==> src/rtl/conv_pkg.sv <==
// Shared widths, FSM encoding and filter lane helper for the 3x3 convolution engine.
package conv_pkg;
    localparam int DATA_W   = 8;
    localparam int ACC_W    = 20;
    localparam int OUT_DIM  = 28;
    localparam int ROW_WAIT = 2;
    localparam int TAPS     = 9;
    localparam int PROD_W   = 2 * DATA_W;

    typedef enum logic [2:0] {
        ST_IDLE,
        ST_CAPTURE,
        ST_SHIFT,
        ST_ROW_ADV,
        ST_DRAIN
    } state_e;

    // Coefficient k = row*3 + col sits in byte lane k of the packed filter word.
    function automatic logic [DATA_W-1:0] coef_lane(input logic [TAPS*DATA_W-1:0] filt,
                                                    input int unsigned k);
        return filt[k*DATA_W +: DATA_W];
    endfunction
endpackage

==> src/rtl/conv3x3_mac.sv <==
// Two-stage unsigned 3x3 multiply-accumulate: nine registered products, then a registered adder tree.
module conv3x3_mac
    import conv_pkg::*;
(
    input  logic                   clk,
    input  logic                   rst,
    input  logic                   in_valid,
    input  logic [3*DATA_W-1:0]    line1,
    input  logic [3*DATA_W-1:0]    line2,
    input  logic [3*DATA_W-1:0]    line3,
    input  logic [TAPS*DATA_W-1:0] filter_in,
    output logic                   out_valid,
    output logic [ACC_W-1:0]       result,
    output logic                   pipe_busy
);
    logic [DATA_W-1:0] pix [TAPS];
    logic [PROD_W-1:0] prod_p1 [TAPS];
    logic              vld_p1;
    logic              vld_p2;
    logic [ACC_W-1:0]  sum_d;
    logic [ACC_W-1:0]  sum_p2;

    always_comb begin
        for (int c = 0; c < 3; c++) begin
            pix[c]     = line1[c*DATA_W +: DATA_W];
            pix[3 + c] = line2[c*DATA_W +: DATA_W];
            pix[6 + c] = line3[c*DATA_W +: DATA_W];
        end
    end

    // Stage 1: products
    always_ff @(posedge clk) begin
        if (in_valid) begin
            for (int k = 0; k < TAPS; k++) begin
                prod_p1[k] <= PROD_W'(pix[k]) * PROD_W'(coef_lane(filter_in, k));
            end
        end
    end

    always_comb begin
        sum_d = '0;
        for (int k = 0; k < TAPS; k++) begin
            sum_d = sum_d + ACC_W'(prod_p1[k]);
        end
    end

    // Stage 2: adder tree; result holds between write-backs
    always_ff @(posedge clk or negedge rst) begin
        if (!rst) begin
            vld_p1 <= 1'b0;
            vld_p2 <= 1'b0;
            sum_p2 <= '0;
        end else begin
            vld_p1 <= in_valid;
            vld_p2 <= vld_p1;
            if (vld_p1) begin
                sum_p2 <= sum_d;
            end
        end
    end

    assign out_valid = vld_p2;
    assign result    = sum_p2;
    assign pipe_busy = vld_p1 | vld_p2;
endmodule

==> src/rtl/conv3x3_engine.sv <==
// Walks a 3x3 window over a 30x30 image held in external storage, producing a 28x28 raster of sums.
module conv3x3_engine
    import conv_pkg::*;
(
    input  logic                   clk,
    input  logic                   rst,
    input  logic                   start,
    input  logic                   stall,
    input  logic [3*DATA_W-1:0]    line1,
    input  logic [3*DATA_W-1:0]    line2,
    input  logic [3*DATA_W-1:0]    line3,
    input  logic [TAPS*DATA_W-1:0] filter_in,
    output logic                   shift_en,
    output logic                   wb_en,
    output logic [ACC_W-1:0]       result,
    output logic                   busy,
    output logic                   done,
    output logic [4:0]             col_idx,
    output logic [4:0]             row_idx
);
    localparam logic [4:0] LAST      = 5'(OUT_DIM - 1);
    localparam logic [1:0] WAIT_LAST = 2'(ROW_WAIT - 1);

    state_e     state_q, state_d;
    logic [4:0] col_q, col_d;
    logic [4:0] row_q, row_d;
    logic [1:0] wait_q, wait_d;
    logic       cap_vld;
    logic       pipe_busy;

    always_ff @(posedge clk or negedge rst) begin
        if (!rst) begin
            state_q <= ST_IDLE;
            col_q   <= '0;
            row_q   <= '0;
            wait_q  <= '0;
        end else begin
            state_q <= state_d;
            col_q   <= col_d;
            row_q   <= row_d;
            wait_q  <= wait_d;
        end
    end

    // Stall freezes every transition; the MAC pipeline keeps draining independently.
    always_comb begin
        state_d  = state_q;
        col_d    = col_q;
        row_d    = row_q;
        wait_d   = wait_q;
        shift_en = 1'b0;
        cap_vld  = 1'b0;
        done     = 1'b0;
        if (!stall) begin
            case (state_q)
                ST_IDLE: begin
                    if (start) begin
                        col_d   = '0;
                        row_d   = '0;
                        state_d = ST_CAPTURE;
                    end
                end
                ST_CAPTURE: begin
                    cap_vld = 1'b1;
                    state_d = ST_SHIFT;
                end
                ST_SHIFT: begin
                    shift_en = 1'b1;
                    if (col_q != LAST) begin
                        col_d   = col_q + 5'd1;
                        state_d = ST_CAPTURE;
                    end else if (row_q != LAST) begin
                        col_d   = '0;
                        row_d   = row_q + 5'd1;
                        wait_d  = '0;
                        state_d = ST_ROW_ADV;
                    end else begin
                        state_d = ST_DRAIN;
                    end
                end
                ST_ROW_ADV: begin
                    if (wait_q == WAIT_LAST) begin
                        state_d = ST_CAPTURE;
                    end else begin
                        wait_d = wait_q + 2'd1;
                    end
                end
                ST_DRAIN: begin
                    if (!pipe_busy) begin
                        done    = 1'b1;
                        col_d   = '0;
                        row_d   = '0;
                        state_d = ST_IDLE;
                    end
                end
                default: state_d = ST_IDLE;
            endcase
        end
    end

    assign busy    = (state_q != ST_IDLE) && !done;
    assign col_idx = col_q;
    assign row_idx = row_q;

    conv3x3_mac u_mac (
        .clk       (clk),
        .rst       (rst),
        .in_valid  (cap_vld),
        .line1     (line1),
        .line2     (line2),
        .line3     (line3),
        .filter_in (filter_in),
        .out_valid (wb_en),
        .result    (result),
        .pipe_busy (pipe_busy)
    );
endmodule

==> config.mk <==
export PLATFORM = ihp-sg13g2
export DESIGN_NAME = conv3x3_engine
export DESIGN_NICKNAME = d
export VERILOG_FILES = /design/src/rtl/conv_pkg.sv /design/src/rtl/conv3x3_mac.sv /design/src/rtl/conv3x3_engine.sv
export SDC_FILE = /design/constraint.sdc
export NUM_CORES = 2
export LEC_CHECK = 0
export BUFFER_PORTS_ARGS = -buffer_cell sg13g2_buf_1
export CAP_MARGIN = 20
export CELL_PAD_IN_SITES_DETAIL_PLACEMENT = 2
export CELL_PAD_IN_SITES_GLOBAL_PLACEMENT = 2
export CORE_MARGIN = 20
export CORE_UTILIZATION = 32
export DETAILED_ROUTE_END_ITERATION = 10
export PLACE_DENSITY_LB_ADDON = 0.05
export SETUP_SLACK_MARGIN = 0.02
export SLEW_MARGIN = 10
export SYNTH_ARGS = -nofsm -noshare
export SYNTH_HDL_FRONTEND = slang
export SYNTH_SLANG_ARGS = --single-unit
==> constraint.sdc <==
create_clock -name clk -period 9.4 [get_ports clk]
set_input_delay 0.47 -clock clk [delete_from_list [all_inputs] [get_ports clk]]
set_output_delay 0.47 -clock clk [all_outputs]
set_load 0.03 [all_outputs]
==> impl_metrics.xml <==
<?xml version="1.0" encoding="UTF-8"?>
<metrics>
  <group name="timing">
    <metric name="skew" unit="ps">12.7</metric>
    <metric name="setup_violations_final" unit="">0</metric>
    <metric name="finalWorstPathRequiredPeriod" unit="ps">4380</metric>
    <metric name="unrepaired_setup_endpoints_after_global_routing" unit="">false</metric>
    <metric name="report.final.slew_viol_count" unit="">0</metric>
    <metric name="slew-limit-headroom" unit="%">77.3</metric>
    <metric name="period_share" unit="%">46.6</metric>
    <metric name="finalWorstSetupSlack" unit="ps">5020</metric>
    <metric name="final_count_of_hold_timing_violations" unit="">0</metric>
    <metric name="tns" unit="ps">0</metric>
    <metric name="fmax" unit="MHz">228</metric>
    <metric name="worstMarginPinSlew" unit="ps">569</metric>
    <metric name="fanout_violations" unit="">1</metric>
    <metric name="finalHoldWorstSlack" unit="ps">297</metric>
  </group>
  <group name="floorplan">
    <metric name="core-area" unit="um2">204000</metric>
    <metric name="i_o_pin_cnt" unit="">182</metric>
    <metric name="design.die.area" unit="um2">244000</metric>
    <metric name="dieHeight" unit="um">494</metric>
    <metric name="nWellTaps" unit="">0</metric>
    <metric name="chipWidth" unit="um">494</metric>
    <metric name="rows" unit="">119</metric>
    <metric name="initial_core_util" unit="%">32.3</metric>
  </group>
  <group name="routing">
    <metric name="totalWireLength" unit="mm">168</metric>
    <metric name="drt_pass1_iterations" unit="">5</metric>
    <metric name="via_to_cell_ratio" unit="">6.03</metric>
    <metric name="num_vias" unit="">35959</metric>
    <metric name="ant_nets" unit="">0</metric>
    <metric name="route.detailed.drc" unit="">0</metric>
    <metric name="detail_route.wl_per_cell" unit="um">28.2</metric>
    <metric name="detail_route.iter0.violations" unit="">1279</metric>
  </group>
  <group name="worst_setup_path">
    <metric name="critical_path_class" unit="">flip-flop to flip-flop</metric>
    <metric name="crit_buf_inv" unit="">0</metric>
    <metric name="cpLargestDelayFamily" unit="">simple AND/OR/NAND/NOR gates</metric>
    <metric name="cp.arrival" unit="ps">4560</metric>
    <metric name="timing.critical_path.slowest_stage_cell" unit="">sg13g2_nand4_1</metric>
    <metric name="worstPathRequired" unit="ps">9580</metric>
    <metric name="cp-end-kind" unit="">flip-flop</metric>
    <metric name="critical_path.cell_chain" unit="">a22oi_1 -&gt; o21ai_1 -&gt; nand4_1 -&gt; nand2b_1 -&gt; nand4_1 -&gt; nand3_1 -&gt; xnor2_1 -&gt; xor2_1 -&gt; xnor2_1 -&gt; xnor2_1 -&gt; xnor2_1 -&gt; o21ai_1 -&gt; a21oi_1 -&gt; and3_2 -&gt; a21o_1 -&gt; and4_1 -&gt; nor3_1 -&gt; o21ai_1 -&gt; nand3b_1 -&gt; nand4_1 -&gt; nand3_1</metric>
    <metric name="critPathLaunchType" unit="">flip-flop</metric>
    <metric name="path_common_cell" unit="">sg13g2_xnor2_1</metric>
    <metric name="cp_slowest_stage_delay" unit="ps">400</metric>
    <metric name="timing.critical_path.fanout_max" unit="">7</metric>
  </group>
  <group name="worst_hold_path">
    <metric name="worst_hold_path_type" unit="">flip-flop to flip-flop</metric>
  </group>
  <group name="clock_tree">
    <metric name="postCtsHoldBufs" unit="">0</metric>
    <metric name="post-cts-setup-buffers" unit="">0</metric>
    <metric name="cts-htree-levels" unit="">5</metric>
    <metric name="root_buffer_cell" unit="">sg13g2_buf_16</metric>
    <metric name="cts-root-to-sink-buffers" unit="">3</metric>
    <metric name="tritoncts" unit="">built</metric>
    <metric name="cts.sink_count" unit="">181</metric>
    <metric name="cts-resized-gates" unit="">0</metric>
    <metric name="worst_setup_hold_path_clk_slew" unit="ps">20</metric>
    <metric name="cts-buffers-inserted" unit="">49</metric>
    <metric name="insertion_delay_to_the_later_sink_of_the_worst_skew_pair" unit="ps">320</metric>
  </group>
  <group name="yosys">
    <metric name="synth_area" unit="um2">65900</metric>
    <metric name="synth-main-ff-cell" unit="">sg13g2_dfrbpq_1</metric>
    <metric name="synth_cell_types" unit="">40</metric>
    <metric name="netlist.top_cell.by_area" unit="">sg13g2_xnor2_1</metric>
    <metric name="ys.warnings.count" unit="">2</metric>
    <metric name="mean_cell_area_of_the_mapped_netlist" unit="um2">10.9</metric>
    <metric name="synth.ff_latch_count" unit="">181</metric>
    <metric name="synth_commonest_cells" unit="">sg13g2_nand2_1 (1014), sg13g2_xnor2_1 (786), sg13g2_o21ai_1 (651)</metric>
    <metric name="post-synth-top-area-fraction" unit="%">17.3</metric>
    <metric name="synth.yosys.seq_area_share" unit="%">13.5</metric>
    <metric name="most_common_cell_in_the_synthesized_netlist" unit="">sg13g2_nand2_1</metric>
    <metric name="synthTopCellsByArea" unit="">sg13g2_xnor2_1 (17%), sg13g2_dfrbpq_1 (13%), sg13g2_nand2_1 (11%)</metric>
    <metric name="syn-instance-count" unit="">6047</metric>
  </group>
  <group name="grt">
    <metric name="metal2_track_usage_gr" unit="%">20.6</metric>
    <metric name="first_global_vias" unit="">38958</metric>
    <metric name="metal4_usage" unit="%">0</metric>
    <metric name="grt_first_pass_wirelength" unit="mm">261</metric>
    <metric name="grt_start_max_net_pins" unit="">17</metric>
    <metric name="globalRoute.busiestLayer" unit="">Metal2</metric>
    <metric name="global_route.usage.total" unit="%">8.71</metric>
    <metric name="antenna_found_initial" unit="">0</metric>
    <metric name="grt.metal3_usage" unit="%">14.8</metric>
    <metric name="grt-ovfl-total" unit="">0</metric>
  </group>
  <group name="finish">
    <metric name="insertedDiodeCount" unit="">0</metric>
    <metric name="area_growth_syn_to_layout" unit="%">0.864</metric>
    <metric name="num-nets-final" unit="">6101</metric>
    <metric name="layout-drive-gt1-share" unit="%">1.21</metric>
    <metric name="postLayoutCoreUtil" unit="%">32.6</metric>
  </group>
  <group name="placement">
    <metric name="final_wtd_congestion" unit="">0.481</metric>
    <metric name="dpl_worst_slack" unit="ps">4840</metric>
    <metric name="post-dp-hpwl" unit="mm">143</metric>
    <metric name="port_buffer_cells" unit="">181</metric>
  </group>
  <group name="run_status">
    <metric name="result_of_the_run" unit="">complete, but fails checks</metric>
    <metric name="failed_checks" unit="">fanout limit</metric>
  </group>
  <group name="job">
    <metric name="max_cap_violations" unit="">0</metric>
  </group>
</metrics>
## placed cells by master (no fill, tap or decap), types with 14 or more instances in the layout
cell,synthesis,routed
sg13g2_inv_1,180,191
sg13g2_xor2_1,250,250
sg13g2_and3_1,31,31
sg13g2_a22oi_1,110,110
sg13g2_nor2b_1,110,110
sg13g2_nand3b_1,21,21
sg13g2_dfrbpq_1,181,181
sg13g2_mux2_1,55,55
sg13g2_a221oi_1,74,74
sg13g2_nand4_1,45,45
sg13g2_nor2_1,471,471
sg13g2_nor3_1,115,115
sg13g2_buf_1,573,415
sg13g2_and4_1,14,14
sg13g2_nand2_1,1014,1014
sg13g2_or3_1,35,35
sg13g2_and2_1,220,220
sg13g2_a21oi_1,399,399
sg13g2_nor4_1,19,19
sg13g2_a21o_1,109,109
sg13g2_nand3_1,132,132
sg13g2_or2_1,144,144
sg13g2_buf_16,1,49
sg13g2_tiehi,1,144
sg13g2_nand2b_1,153,153
sg13g2_o21ai_1,651,651
sg13g2_xnor2_1,786,786
## metrics by stage
stage,area [um2],std cells
5_1_grt,66500,5962
6_report,66500,5962
3_5_place_dp,64200,5902
4_1_cts,66500,5962
3_3_place_gp,64200,5902
2_1_floorplan,66900,6190
## state kept, by name (all words and copies together) (netlist names)
| name | count |
|---|---|
| u_mac.prod_p1 | 144 |
| state_q | 3 |
| col_idx | 5 |
| wait_q | 2 |
| u_mac.result | 20 |
| u_mac.out_valid | 1 |
| row_idx | 5 |
| u_mac.vld_p1 | 1 |
## worst paths after layout
check | start | end | slack, ps | depth (start not counted)
max in group asynchronous | rst | u_mac.result[10] | 8270 | 3
hold reg to reg | wait_q[1] | wait_q[1] | 300 | 1
setup / recovery | u_mac.prod_p1[0][17] | u_mac.result[18] | 5020 | 21
min in group asynchronous | rst | row_idx[2] | 400 | 1
hold / removal | wait_q[1] | wait_q[1] | 300 | 1
setup reg to reg | u_mac.prod_p1[0][17] | u_mac.result[18] | 5020 | 21
## routing by layer
metal   wire [um]  part of all wire [%]
Metal3      77200                    46
Metal4        785                  0.47
Metal2      89900                    54
Metal5          0                     0
## layout make-up
| cell class | count | area, um2 |
|---|---|---|
| multi-input combinational | 4982 | 50300 |
| sequential | 181 | 8870 |
| timing repair buffer | 415 | 3010 |
| fill | 15318 | 138000 |
| clock inverter | 11 | 59.9 |
| inverter | 180 | 980 |
| tie | 144 | 1050 |
| clock buffer | 49 | 2220 |
## cells by family after synthesis
logic type             after synthesis  share of synthesized area [%]
flip-flops                         181                           13.5
AND/OR/NAND/NOR                   2542                           31.8
buffers and inverters              883                           10.2
multiplexers                        55                           1.51
XOR/XNOR                          1036                           22.8
AO/OA/AOI/OAI                     1349                           20.1
other                                1                         0.0110
Power is left out: the tool's default activity adds up to more than one toggle a clock period on the data nets, which glitch-free logic cannot reach.
